$ cat src/rtl/cpu_memory.sv
// cpu_memory: memory stage of the mox125 pipeline.
// Performs data-memory loads/stores as a Wishbone-classic master, stalls
// execute while an access is outstanding, and hands register writeback to
// the next stage. Non-memory ops pass through with one cycle of latency.
// Optional build macro: CPU_MEMORY_BUS_TIMEOUT_EN (bus-timeout abort with
// a one-cycle bus_error_o pulse).
module cpu_memory #(
   parameter int PCB_WIDTH      = 5,
   parameter int PCB_WA         = 0,
   parameter int PCB_WB         = 1,
   parameter int PCB_RM         = 2,
   parameter int PCB_WM         = 3,
   parameter int TIMEOUT_CYCLES = 255
) (
   input  logic                 clk_i,
   input  logic                 rst_i,
   input  logic                 flush_i,
   input  logic [PCB_WIDTH-1:0] pipeline_control_bits_i,
   input  logic [3:0]           register0_write_index_i,
   input  logic [3:0]           register1_write_index_i,
   input  logic [31:0]          memory_address_i,
   input  logic [31:0]          reg0_result_i,
   input  logic [31:0]          reg1_result_i,
   input  logic [31:0]          mem_result_i,
   input  logic [1:0]           mem_size_i,
   output logic                 stall_o,
   output logic [31:0]          dwb_adr_o,
   output logic [31:0]          dwb_dat_o,
   input  logic [31:0]          dwb_dat_i,
   output logic [3:0]           dwb_sel_o,
   output logic                 dwb_we_o,
   output logic                 dwb_cyc_o,
   output logic                 dwb_stb_o,
   input  logic                 dwb_ack_i,
   output logic                 register_wea_o,
   output logic                 register_web_o,
   output logic [3:0]           register0_write_index_o,
   output logic [3:0]           register1_write_index_o,
   output logic [31:0]          reg0_result_o,
   output logic [31:0]          reg1_result_o,
   output logic                 bus_error_o
);

   typedef enum logic {IDLE = 1'b0, BUS = 1'b1} state_t;

   state_t state_q, state_d;

   // Instruction fields latched at issue; execute may move on once we ack.
   logic        wa_q, wb_q, wa_d, wb_d;
   logic [3:0]  idx0_q, idx1_q, idx0_d, idx1_d;
   logic [31:0] r0_q, r1_q, r0_d, r1_d;
   logic [1:0]  alo_q, alo_d;
   logic [1:0]  size_q, size_d;

   // Next values of the registered outputs.
   logic        cyc_d, stb_d, we_d;
   logic [31:0] adr_d, dat_d;
   logic [3:0]  sel_d;
   logic        wea_d, web_d;
   logic [3:0]  oidx0_d, oidx1_d;
   logic [31:0] or0_d, or1_d;

   logic [3:0]  issue_sel;
   logic [31:0] issue_dat;
   logic [31:0] rd_lane;
   logic        is_mem;

   // Only the WA/WB/RM/WM bits carry meaning here.
   logic        unused_pcb;
   assign unused_pcb = ^pipeline_control_bits_i;

   assign is_mem = pipeline_control_bits_i[PCB_RM] | pipeline_control_bits_i[PCB_WM];

`ifdef CPU_MEMORY_BUS_TIMEOUT_EN
   localparam logic [7:0] TIMEOUT_LIM = TIMEOUT_CYCLES[7:0];
   logic [7:0] tmo_q, tmo_d;
   logic       berr_d;
`endif

   // Big-endian byte selects and lane-replicated store data for the op being issued.
   always_comb begin
      issue_sel = 4'b1111;
      issue_dat = mem_result_i;
      case (mem_size_i)
         2'b00: begin
            issue_sel = 4'b1000 >> memory_address_i[1:0];
            issue_dat = {4{mem_result_i[7:0]}};
         end
         2'b01: begin
            issue_sel = memory_address_i[1] ? 4'b0011 : 4'b1100;
            issue_dat = {2{mem_result_i[15:0]}};
         end
         default: begin
            issue_sel = 4'b1111;
            issue_dat = mem_result_i;
         end
      endcase
   end

   // Zero-extended read lane chosen by the latched size and address bits.
   always_comb begin
      rd_lane = dwb_dat_i;
      case (size_q)
         2'b00: begin
            case (alo_q)
               2'd0:    rd_lane = {24'd0, dwb_dat_i[31:24]};
               2'd1:    rd_lane = {24'd0, dwb_dat_i[23:16]};
               2'd2:    rd_lane = {24'd0, dwb_dat_i[15:8]};
               default: rd_lane = {24'd0, dwb_dat_i[7:0]};
            endcase
         end
         2'b01:   rd_lane = alo_q[1] ? {16'd0, dwb_dat_i[15:0]} : {16'd0, dwb_dat_i[31:16]};
         default: rd_lane = dwb_dat_i;
      endcase
   end

   // Next-state and next-output logic for the IDLE/BUS controller.
   always_comb begin
      state_d = state_q;
      wa_d    = wa_q;
      wb_d    = wb_q;
      idx0_d  = idx0_q;
      idx1_d  = idx1_q;
      r0_d    = r0_q;
      r1_d    = r1_q;
      alo_d   = alo_q;
      size_d  = size_q;
      cyc_d   = dwb_cyc_o;
      stb_d   = dwb_stb_o;
      we_d    = dwb_we_o;
      adr_d   = dwb_adr_o;
      sel_d   = dwb_sel_o;
      dat_d   = dwb_dat_o;
      wea_d   = 1'b0;
      web_d   = 1'b0;
      oidx0_d = register0_write_index_o;
      oidx1_d = register1_write_index_o;
      or0_d   = reg0_result_o;
      or1_d   = reg1_result_o;
`ifdef CPU_MEMORY_BUS_TIMEOUT_EN
      tmo_d   = tmo_q;
      berr_d  = 1'b0;
`endif
      case (state_q)
         IDLE: begin
            if (!flush_i) begin
               if (is_mem) begin
                  wa_d    = pipeline_control_bits_i[PCB_WA];
                  wb_d    = pipeline_control_bits_i[PCB_WB];
                  idx0_d  = register0_write_index_i;
                  idx1_d  = register1_write_index_i;
                  r0_d    = reg0_result_i;
                  r1_d    = reg1_result_i;
                  alo_d   = memory_address_i[1:0];
                  size_d  = mem_size_i;
                  cyc_d   = 1'b1;
                  stb_d   = 1'b1;
                  // RM+WM together resolves to a write.
                  we_d    = pipeline_control_bits_i[PCB_WM];
                  adr_d   = {memory_address_i[31:2], 2'b00};
                  sel_d   = issue_sel;
                  dat_d   = issue_dat;
                  state_d = BUS;
`ifdef CPU_MEMORY_BUS_TIMEOUT_EN
                  tmo_d   = 8'd0;
`endif
               end else begin
                  wea_d   = pipeline_control_bits_i[PCB_WA];
                  web_d   = pipeline_control_bits_i[PCB_WB];
                  oidx0_d = register0_write_index_i;
                  oidx1_d = register1_write_index_i;
                  or0_d   = reg0_result_i;
                  or1_d   = reg1_result_i;
               end
            end
         end
         BUS: begin
            // flush_i is ignored here: the in-flight op is older than the flusher.
            if (dwb_ack_i) begin
               cyc_d   = 1'b0;
               stb_d   = 1'b0;
               we_d    = 1'b0;
               state_d = IDLE;
               wea_d   = wa_q;
               web_d   = wb_q;
               oidx0_d = idx0_q;
               oidx1_d = idx1_q;
               // Stores keep the execute result (push/jsr update $sp).
               or0_d   = dwb_we_o ? r0_q : rd_lane;
               or1_d   = r1_q;
            end else begin
`ifdef CPU_MEMORY_BUS_TIMEOUT_EN
               tmo_d = tmo_q + 8'd1;
               if (tmo_d == TIMEOUT_LIM) begin
                  cyc_d   = 1'b0;
                  stb_d   = 1'b0;
                  we_d    = 1'b0;
                  berr_d  = 1'b1;
                  state_d = IDLE;
               end
`endif
            end
         end
         default: state_d = IDLE;
      endcase
   end

   // State, latched instruction and all registered outputs.
   always_ff @(posedge clk_i) begin
      if (rst_i) begin
         state_q                 <= IDLE;
         stall_o                 <= 1'b0;
         wa_q                    <= 1'b0;
         wb_q                    <= 1'b0;
         idx0_q                  <= 4'd0;
         idx1_q                  <= 4'd0;
         r0_q                    <= 32'd0;
         r1_q                    <= 32'd0;
         alo_q                   <= 2'd0;
         size_q                  <= 2'd0;
         dwb_cyc_o               <= 1'b0;
         dwb_stb_o               <= 1'b0;
         dwb_we_o                <= 1'b0;
         dwb_adr_o               <= 32'd0;
         dwb_sel_o               <= 4'd0;
         dwb_dat_o               <= 32'd0;
         register_wea_o          <= 1'b0;
         register_web_o          <= 1'b0;
         register0_write_index_o <= 4'd0;
         register1_write_index_o <= 4'd0;
         reg0_result_o           <= 32'd0;
         reg1_result_o           <= 32'd0;
      end else begin
         state_q                 <= state_d;
         stall_o                 <= (state_d == BUS);
         wa_q                    <= wa_d;
         wb_q                    <= wb_d;
         idx0_q                  <= idx0_d;
         idx1_q                  <= idx1_d;
         r0_q                    <= r0_d;
         r1_q                    <= r1_d;
         alo_q                   <= alo_d;
         size_q                  <= size_d;
         dwb_cyc_o               <= cyc_d;
         dwb_stb_o               <= stb_d;
         dwb_we_o                <= we_d;
         dwb_adr_o               <= adr_d;
         dwb_sel_o               <= sel_d;
         dwb_dat_o               <= dat_d;
         register_wea_o          <= wea_d;
         register_web_o          <= web_d;
         register0_write_index_o <= oidx0_d;
         register1_write_index_o <= oidx1_d;
         reg0_result_o           <= or0_d;
         reg1_result_o           <= or1_d;
      end
   end

`ifdef CPU_MEMORY_BUS_TIMEOUT_EN
   // Timeout counter and the one-cycle error pulse.
   always_ff @(posedge clk_i) begin
      if (rst_i) begin
         tmo_q       <= 8'd0;
         bus_error_o <= 1'b0;
      end else begin
         tmo_q       <= tmo_d;
         bus_error_o <= berr_d;
      end
   end
`else
   assign bus_error_o = 1'b0;
`endif

endmodule
$ cat config.mk
export PLATFORM = asap7
export DESIGN_NAME = cpu_memory
export DESIGN_NICKNAME = d
export VERILOG_FILES = /design/src/rtl/cpu_memory.sv
export SDC_FILE = /design/constraint.sdc
export NUM_CORES = 1
export LEC_CHECK = 0
export ABC_CLOCK_PERIOD_IN_PS = 1220
export BUFFER_PORTS_ARGS = -buffer_cell BUFx2_ASAP7_75t_R
export CAP_MARGIN = 40
export CELL_PAD_IN_SITES_DETAIL_PLACEMENT = 0
export CELL_PAD_IN_SITES_GLOBAL_PLACEMENT = 1
export CORE_MARGIN = 1
export CORE_UTILIZATION = 45
export CORNER = WC
export DETAILED_ROUTE_END_ITERATION = 16
export HOLD_SLACK_MARGIN = 2.0
export PLACE_DENSITY_LB_ADDON = 0.05
export SKIP_CTS_REPAIR_TIMING = 1
export SLEW_MARGIN = 20
export SYNTH_ARGS = -nofsm -noshare
export SYNTH_HDL_FRONTEND = slang
export SYNTH_SLANG_ARGS = --single-unit
$ cat constraint.sdc
# times in ps, capacitances in fF
create_clock -name clk_i -period 1220 [get_ports clk_i]
set_input_delay 122 -clock clk_i [delete_from_list [all_inputs] [get_ports clk_i]]
set_output_delay 122 -clock clk_i [all_outputs]
set_load 2 [all_outputs]
==> qor.yml, run 1 <==
run_status:
  outcome: "finished clean"
setup_path:
  crit_path_start_kind: "flop"
  crit_chain: "INVx6, OR4x1, BUFx5, NAND2x1, BUFx3, OA211x2, OA21x2"
  crit_arrival_ps: 921
  crit_start: "state_q"
  r2r_end: "reg1_result_o[13]"
  end_kind: "flop"
  crit_fanout: 87
  reg2reg_from: "state_q"
  rrSetupSlack_ps: 420
  critPathBufInv: 3
  worstPathRequired_ps: 1342
  cp-endpoint: "reg1_result_o[13]"
  reg2regPathDepth: 7
  crit_type: "flop to flop"
  crit_cells: 7
  cp_top_family: "buffers and inverters"
  cpPeakStageDelay_ps: 188
  crit_path_top_delay_cell: "DFFHQNx2"
clock_tree:
  cts_inserted_buffers: 29
  cts_max_path_buffers: 3
  cts_sinks: 221
  h-tree-depth: 1
  cts_root_buf: "BUFx4"
  insertion_delay_ps: 148
  cts_tree: "built"
  path_clk_slew_ps: 24
hold_path:
  hold_class: "input pin to flop"
layout:
  finish.utilization_pct: 50.7
  drive_above_1_share_pct: 51.1
  final_cells: 1623
  fillers: 2080
  multi_input_area_um2: 71.9
  area_growth_pct: 11.7
  ff_latch_area_um2: 64.5
  final_nets: 1641
  antenna_cells: 0
routing:
  wl_um: 4000
  wl_m3_um: 1700
  drc_errors: 0
  drt-vias-per-instance: 7.39
  m4RoutedLength_um: 520
  num_vias: 12000
  drtAntennaViolNets: 0
  routedWlPerCell_um: 2.46
  dr.pass1.iters: 4
  dr.first_iter.drc_count: 299
  wl_m2_um: 1540
timing:
  setup_viol: 0
  rsz0062_at_grt: "false"
  timing_max_transition_violations_final: 0
  clock.fmax_mhz: 1250
  worstMarginPinSlew_ps: 300
  maxSlewHeadroom_pct: 6.24
  period_minus_slack_ps: 800
  fin_crit_sh_pct: 65.5
  finClkSkew_ps: 11.0
  setup_tns_ps: 0
  hold_viol: 0
power:
  switching_power_mw: 0.113
  cell_internal_pwr_mw: 0.314
  seqPwrFrac_pct: 45.5
  p_comb_share_pct: 21.1
  p_leak_nw: 2280
  peakVddDrop_uv: 680
  clockPowerShare_pct: 33.4
  p_per_area_nw_per_um2: 2350
  power.share.switching_pct: 26.3
synth:
  ys_seq_elements: 221
  synthFlopType: "DFFHQNx1"
  ys_top_cells_by_area: "DFFHQNx1, OA211x2, BUFx2"
  yosysWarnings: 1
  synth.distinct_cells: 27
  yosysTopAreaCellShare_pct: 39.5
  synth_top_area_cell: "DFFHQNx1"
  syn_inst: 1341
  synthArstFlopShare_pct: 0
  synth.avg_cell_area_um2: 0.122
  seq_area_frac_synth_pct: 39.5
  syn_area_um2: 163
grt:
  grt_pass1_wl_um: 5940
  grtUsageTotal_pct: 10.5
  grt_max_degree: 129
  grt.overflow.total: 0
  grt_pass1_vias: 11300
floorplan:
  num_rows: 70
  die_y_um: 21.0
  core_um2: 359
  die_w_um: 21.0
  die_area_um2: 443
  ios: 326
  start_util_pct: 45.4
placed_design:
  placed_cells: 1565
  dp_hpwl_um: 2650
  gp_congestion: 0.586
  numPortBuffers: 321
flow_run:
  cap_viol_max_count: 0
per-stage QoR:
| step | power, mW | hold slack (ps) | setup slack, ps | area (um^2) |
|---|---|---|---|---|
| 2_1_floorplan | 0.274 | 82.5 | 803 | 163 |
| 3_3_place_gp | 0.289 | 86.3 | 420 | 173 |
| 3_5_place_dp | 0.290 | 84.9 | 425 | 174 |
| 4_1_cts | 0.430 | 15.6 | 424 | 181 |
| 5_1_grt | 0.442 | 10.0 | 397 | 182 |
| 6_report | 0.429 | 19.6 | 420 | 182 |
layout by cell type (no fill, tap or decap), types with 5 or more instances in the layout:
master,netlist,routed
OA21x2,75,75
BUFx2,242,336
BUFx4f,0,7
INVx1,175,174
OAI22x1,9,9
BUFx8,0,26
AOI221x1,6,6
NOR2x1,7,7
OA211x2,211,211
AO221x1,41,41
OR3x1,5,5
BUFx6f,3,6
OAI21x1,11,11
AOI21x1,13,13
OR2x2,48,48
NAND2x1,123,123
DFFHQNx1,221,220
AND3x1,66,66
AND2x2,24,24
AO21x1,42,42
synthesized netlist by cell type (7+ instances only):
library cell	instances
AND2x2	24
AND3x1	66
AO21x1	42
AO221x1	41
AOI21x1	13
BUFx2	242
BUFx3	10
DFFHQNx1	221
INVx1	175
NAND2x1	123
NOR2x1	7
OA211x2	211
OA21x2	75
OAI21x1	11
OAI22x1	9
OR2x2	48
flip-flops by register name, summed over array words and instances, names as in the netlist, 4 cells and up:
register and count:
register0_write_index_o 4, dwb_adr_o 30, r1_q 32, idx1_q 4, idx0_q 4, r0_q 32
reg0_result_o 32, dwb_dat_o 32, register1_write_index_o 4, dwb_sel_o 4, reg1_result_o 32
routing by layer:
| layer | part of all wire [%] | global-route usage [%] |
|---|---|---|
| M2 | 38 | 23.3 |
| M3 | 43 | 19.1 |
| M4 | 13 | 5.81 |
| M5 | 5.9 | 3.67 |
| M6 | 0 | 0 |
| M7 | 0 | 0 |
power groups by stage:
| stage | Combinational [mW] | Sequential [mW] | Clock [mW] |
|---|---|---|---|
| final | 0.0904 | 0.195 | 0.143 |
| after global routing | 0.0953 | 0.196 | 0.151 |
| after CTS | 0.0896 | 0.195 | 0.145 |
| after detailed placement | 0.0891 | 0.201 | 0 |
| after global placement | 0.0879 | 0.201 | 0 |
| after floorplan | 0.0752 | 0.199 | 0 |
area by class of cell:
cell class | instances | area share [%]
Tie cell | 3 | 0.0720
Tap cell | 140 | 2.24
Timing Repair Buffer | 343 | 14.7
Multi-Input combinational cell | 687 | 39.4
Sequential cell | 221 | 35.4
Clock buffer | 49 | 3.78
Inverter | 177 | 4.32
Clock inverter | 3 | 0.120
worst reg2reg max path, stage by stage, from the launching register on:
cell      delay, ps
DFFHQNx2        188
INVx6           134
OR4x1            94
BUFx5            84
NAND2x1          40
BUFx3           115
OA211x2          85
OA21x2           33
kinds of logic after synthesis:
| group | after synthesis | synth area share (%) |
|---|---|---|
| flip-flops | 221 | 39.5 |
| AND/OR/NAND/NOR | 277 | 14.9 |
| other | 1 | 0.0268 |
| AO/OA/AOI/OAI | 410 | 29.2 |
| buffers and inverters | 432 | 16.4 |
worst min-delay path by stage:
stage / to / startpoint / cells past startpoint / slack, ps
2_1_floorplan: dwb_sel_o[2] / dwb_sel_o[2] / 1 / 82
3_3_place_gp: dwb_sel_o[2] / dwb_sel_o[2] / 1 / 86
3_5_place_dp: dwb_sel_o[2] / dwb_sel_o[2] / 1 / 85
4_1_cts: reg0_result_o[1] / reg0_result_i[1] / 3 / 16
5_1_grt: dwb_we_o / dwb_ack_i / 3 / 10
6_report: reg0_result_o[5] / reg0_result_i[5] / 3 / 20
(Power assumes the default switching activity.)
==> inputs of run 2 (changes only) <==
ABC_CLOCK_PERIOD_IN_PS = 810   (was 1220)
CORE_UTILIZATION = 42   (was 45)
clock period = 810 ps   (was 1220 ps; I/O delays follow)
==> qor.yml, run 2 (same netlist as run 1, synthesis figures left out) <==
run_status:
  outcome: "finished clean"
grt:
  grt_max_degree: 91
  grt.overflow.total: 0
  grt_pass1_wl_um: 6060
  grt_pass1_vias: 11000
  grtUsageTotal_pct: 9.98
power:
  p_leak_nw: 2460
  p_per_area_nw_per_um2: 3400
  peakVddDrop_uv: 1080
  power.total_mw: 0.669
layout:
  fillers: 2167
  final_nets: 1835
  antenna_cells: 0
  drive_above_1_share_pct: 56.8
  final_cell_mix: "BUFx2, DFFHQNx1, OA211x2"
  area_growth_pct: 20.4
  layout_commonest_cell: "BUFx2"
clock_tree:
  cts_inserted_buffers: 30
  cts_sinks: 221
  insertion_delay_ps: 152
  path_clk_slew_ps: 23
  cts_tree: "built"
  h-tree-depth: 1
  cts_root_buf: "BUFx4"
  cts_max_path_buffers: 3
setup_path:
  rrSetupSlack_ps: 219
  crit_arrival_ps: 726
  reg2reg_from: "state_q"
  crit_fanout: 32
  cpPeakStageDelay_ps: 162
  crit_chain: "BUFx2, OA211x2, BUFx2, OA211x2"
  worstPathRequired_ps: 944
  r2r_end: "dwb_dat_o[13]"
  reg2regPathDepth: 4
  crit_path_top_delay_cell: "OA211x2"
  crit_type: "flop to flop"
  crit_path_start_kind: "flop"
  end_kind: "flop"
timing:
  setup_tns_ps: 0
  maxSlewHeadroom_pct: 29.9
  period_minus_slack_ps: 591
  setup_viol: 0
  clock.fmax_mhz: 1690
  hold_viol: 0
  finClkSkew_ps: 13.7
  worstMarginPinSlew_ps: 224
  fin_crit_sh_pct: 73.0
  rsz0062_at_grt: "false"
  timing_max_transition_violations_final: 0
floorplan:
  die_area_um2: 471
  ios: 326
  die_w_um: 21.7
  core_um2: 382
  start_util_pct: 42.7
  num_rows: 72
  die_y_um: 21.7
routing:
  routedWlPerCell_um: 2.32
  num_vias: 13000
  m4RoutedLength_um: 483
  drt-vias-per-instance: 7.11
  drc_errors: 0
  dr.first_iter.drc_count: 311
  wl_um: 4220
  dr.pass1.iters: 5
  wl_m3_um: 1830
  wl_m2_um: 1670
  drtAntennaViolNets: 0
placed_design:
  dp_hpwl_um: 2710
  numPortBuffers: 321
  gp_congestion: 0.562
flow_run:
  cap_viol_max_count: 0
hold_path:
  min-delay-start: "rst_i"
  holdPathEnd: "reg0_result_o[7]"
  hold_class: "input pin to flop"
  holdPathStages: 3
## run 2: how the worst max path moves through the flow
stage | startpoint | endpoint | depth (start not counted)
floorplan | state_q | idx1_q[1] | 8
global placement | state_q | r1_q[9] | 4
detailed placement | state_q | idx0_q[0] | 4
CTS | dwb_we_o | dwb_we_o | 2
global route | state_q | dwb_sel_o[0] | 4
finish | state_q | dwb_dat_o[13] | 4
## run 2: cell type report
type	instances	area, um^2	share of cell area [%]
Tap cell	144	4.20	2.14
Clock buffer	53	7.55	3.84
Inverter	177	7.89	4.01
Tie cell	3	0.131	0.0668
Multi-Input combinational cell	687	71.9	36.6
Sequential cell	221	64.5	32.8
Timing Repair Buffer	536	40.3	20.5
## run 2: where the power goes
group          internal [mW]  total [mW]  switching (mW)
logic                 0.0771       0.148          0.0696
clock network          0.133       0.228          0.0942
registers              0.282       0.293         0.00983
total                  0.493       0.669           0.174
## run 2: worst max-delay path: cells and delay by family (launching register included)
kind / cells / cell delay, ps
AO/OA/AOI/OAI: 2 / 238
buffers and inverters: 2 / 205
flip-flops: 1 / 108
## run 2: per-stage QoR
stage	instances	hold slack (ps)	area (um^2)	utilization (%)	worst slack [ps]
6_report	1821	10.3	196	51.4	219
3_3_place_gp	1568	87.4	173	45.4	219
5_1_grt	1821	2.46	196	51.4	206
4_1_cts	1621	-29.9	181	47.4	166
2_1_floorplan	1343	82.5	163	-	408
3_5_place_dp	1568	87.8	173	45.4	212
## run 2: routing by layer
| metal | GRT usage (%) | up-vias | share of wire (%) |
|---|---|---|---|
| M1 | - | 5040 | - |
| M2 | 22.0 | 6917 | 40 |
| M3 | 17.5 | 758 | 44 |
| M4 | 5.77 | 237 | 11 |
| M5 | 4.24 | 0 | 5.4 |
| M6 | 0 | 0 | 0 |
| M7 | 0 | - | 0 |
==> inputs of run 3 (changes only) <==
ABC_CLOCK_PERIOD_IN_PS = 515   (was 810)
CORE_UTILIZATION = 38   (was 42)
clock period = 515 ps   (was 810 ps; I/O delays follow)
==> qor.yml, run 3 (same netlist as run 1, synthesis figures left out) <==
routing:
  drc_errors: 0
  drt-vias-per-instance: 6.85
  dr.pass1.iters: 4
  routedWlPerCell_um: 2.28
  wl_um: 4500
  dr.first_iter.drc_count: 329
  drtAntennaViolNets: 0
  num_vias: 13500
grt:
  grt_pass1_vias: 11200
  grt_pass1_wl_um: 6310
  grt.overflow.total: 0
  grt_max_degree: 86
  grtUsageTotal_pct: 9.71
placed_design:
  dp_hpwl_um: 2950
  numPortBuffers: 321
  gp_congestion: 0.555
  placed_area_um2: 175
layout:
  layout_commonest_cell: "BUFx2"
  drive_above_1_share_pct: 60.2
  final_cell_mix: "BUFx2, DFFHQNx1, OA211x2"
  antenna_cells: 0
  area_growth_pct: 27.3
  final_nets: 1978
  post-route-cell-area_um2: 208
timing:
  fin_crit_sh_pct: 94.5
  maxSlewHeadroom_pct: 36.8
  period_minus_slack_ps: 487
  worstMarginPinSlew_ps: 202
  finalHoldWorstSlack_ps: -15.0
  clock.fmax_mhz: 2050
  hold_viol: 17
  setup_viol: 0
  finClkSkew_ps: 9.52
  rsz0062_at_grt: "false"
  timing_max_transition_violations_final: 0
setup_path:
  worstPathRequired_ps: 464
  crit_arrival_ps: 435
  end_kind: "output pin"
  crit_type: "flop to output pin"
  crit_fanout: 70
  crit_path_start_kind: "flop"
floorplan:
  ios: 326
  die_y_um: 22.7
  num_rows: 76
  core_um2: 424
  die_w_um: 22.7
  die_area_um2: 516
  start_util_pct: 38.4
clock_tree:
  cts_max_path_buffers: 3
  cts_inserted_buffers: 30
  cts_tree: "built"
  cts_sinks: 221
  cts_root_buf: "BUFx4"
  h-tree-depth: 1
  insertion_delay_ps: 149
  path_clk_slew_ps: 23
power:
  switching_power_mw: 0.285
  peakVddDrop_uv: 1770
  clockPowerShare_pct: 35.0
  power.share.switching_pct: 26.0
  seqPwrFrac_pct: 42.1
  p_leak_nw: 2650
  p_comb_share_pct: 22.9
  cell_internal_pwr_mw: 0.805
  p_per_area_nw_per_um2: 5260
run_status:
  failed_checks: "hold timing"
  outcome: "finished with violations"
flow_run:
  cap_viol_max_count: 0
hold_path:
  hold_class: "input pin to flop"
run 3: cell types whose count changed in the layout (fill, tap and decap cells not counted), moves of 2 or more:
cell	previous run	this run
BUFx5	5	3
BUFx6f	3	5
BUFx2	537	670
BUFx4f	5	10
BUFx10	4	7
BUFx3	1	7
run 3: final timing paths:
path / startpoint / slack [ps] / depth (start not counted) / end
min: mem_result_i[8] / -15 / 3 / dwb_dat_o[8]
min reg2reg: wa_q / 101 / 2 / register_wea_o
max reg2reg: state_q / 46 / 7 / r1_q[11]
max: state_q / 28 / 3 / stall_o
run 3: power groups by stage:
stage               Clock [mW]  Combinational (mW)  Sequential [mW]
floorplan                    0               0.176            0.470
global placement             0               0.212            0.473
detailed placement           0               0.212            0.473
CTS                      0.388               0.213            0.460
global route             0.404               0.263            0.462
finish                   0.382               0.250            0.460
run 3: area by class of cell:
| class | count | area (um^2) |
|---|---|---|
| Fill cell | 2406 | 217 |
| Timing Repair Buffer | 679 | 50.6 |
| Multi-Input combinational cell | 687 | 71.9 |
| Tie cell | 3 | 0.131 |
| Inverter | 177 | 7.87 |
| Clock buffer | 55 | 8.14 |
| Clock inverter | 1 | 0.0729 |
| Sequential cell | 221 | 64.5 |
| Tap cell | 152 | 4.43 |
run 3: critical path, cell delays in order, from the launching register on:
cell and delay, ps:
DFFHQNx2 120, INVx6 29, BUFx10 59, BUFx2 57
run 3: through the flow:
stage	power (mW)	std cells	worst slack [ps]	util, %	TNS [ps]
after CTS	1.06	1644	-0.738	43.1	-0.738
final	1.09	1975	28.2	48.9	0
after detailed placement	0.685	1588	81.6	41.2	0
after global routing	1.13	1975	2.33	48.9	0
after floorplan	0.647	1343	113	-	0
after global placement	0.685	1588	81.5	41.2	0
run 3: routing by layer:
metal | GRT usage, % | wire (um)
M7 | 0 | 0
M6 | 0 | 0
M3 | 18.0 | 2040
M2 | 21.8 | 1780
M5 | 2.63 | 190
M4 | 5.44 | 485
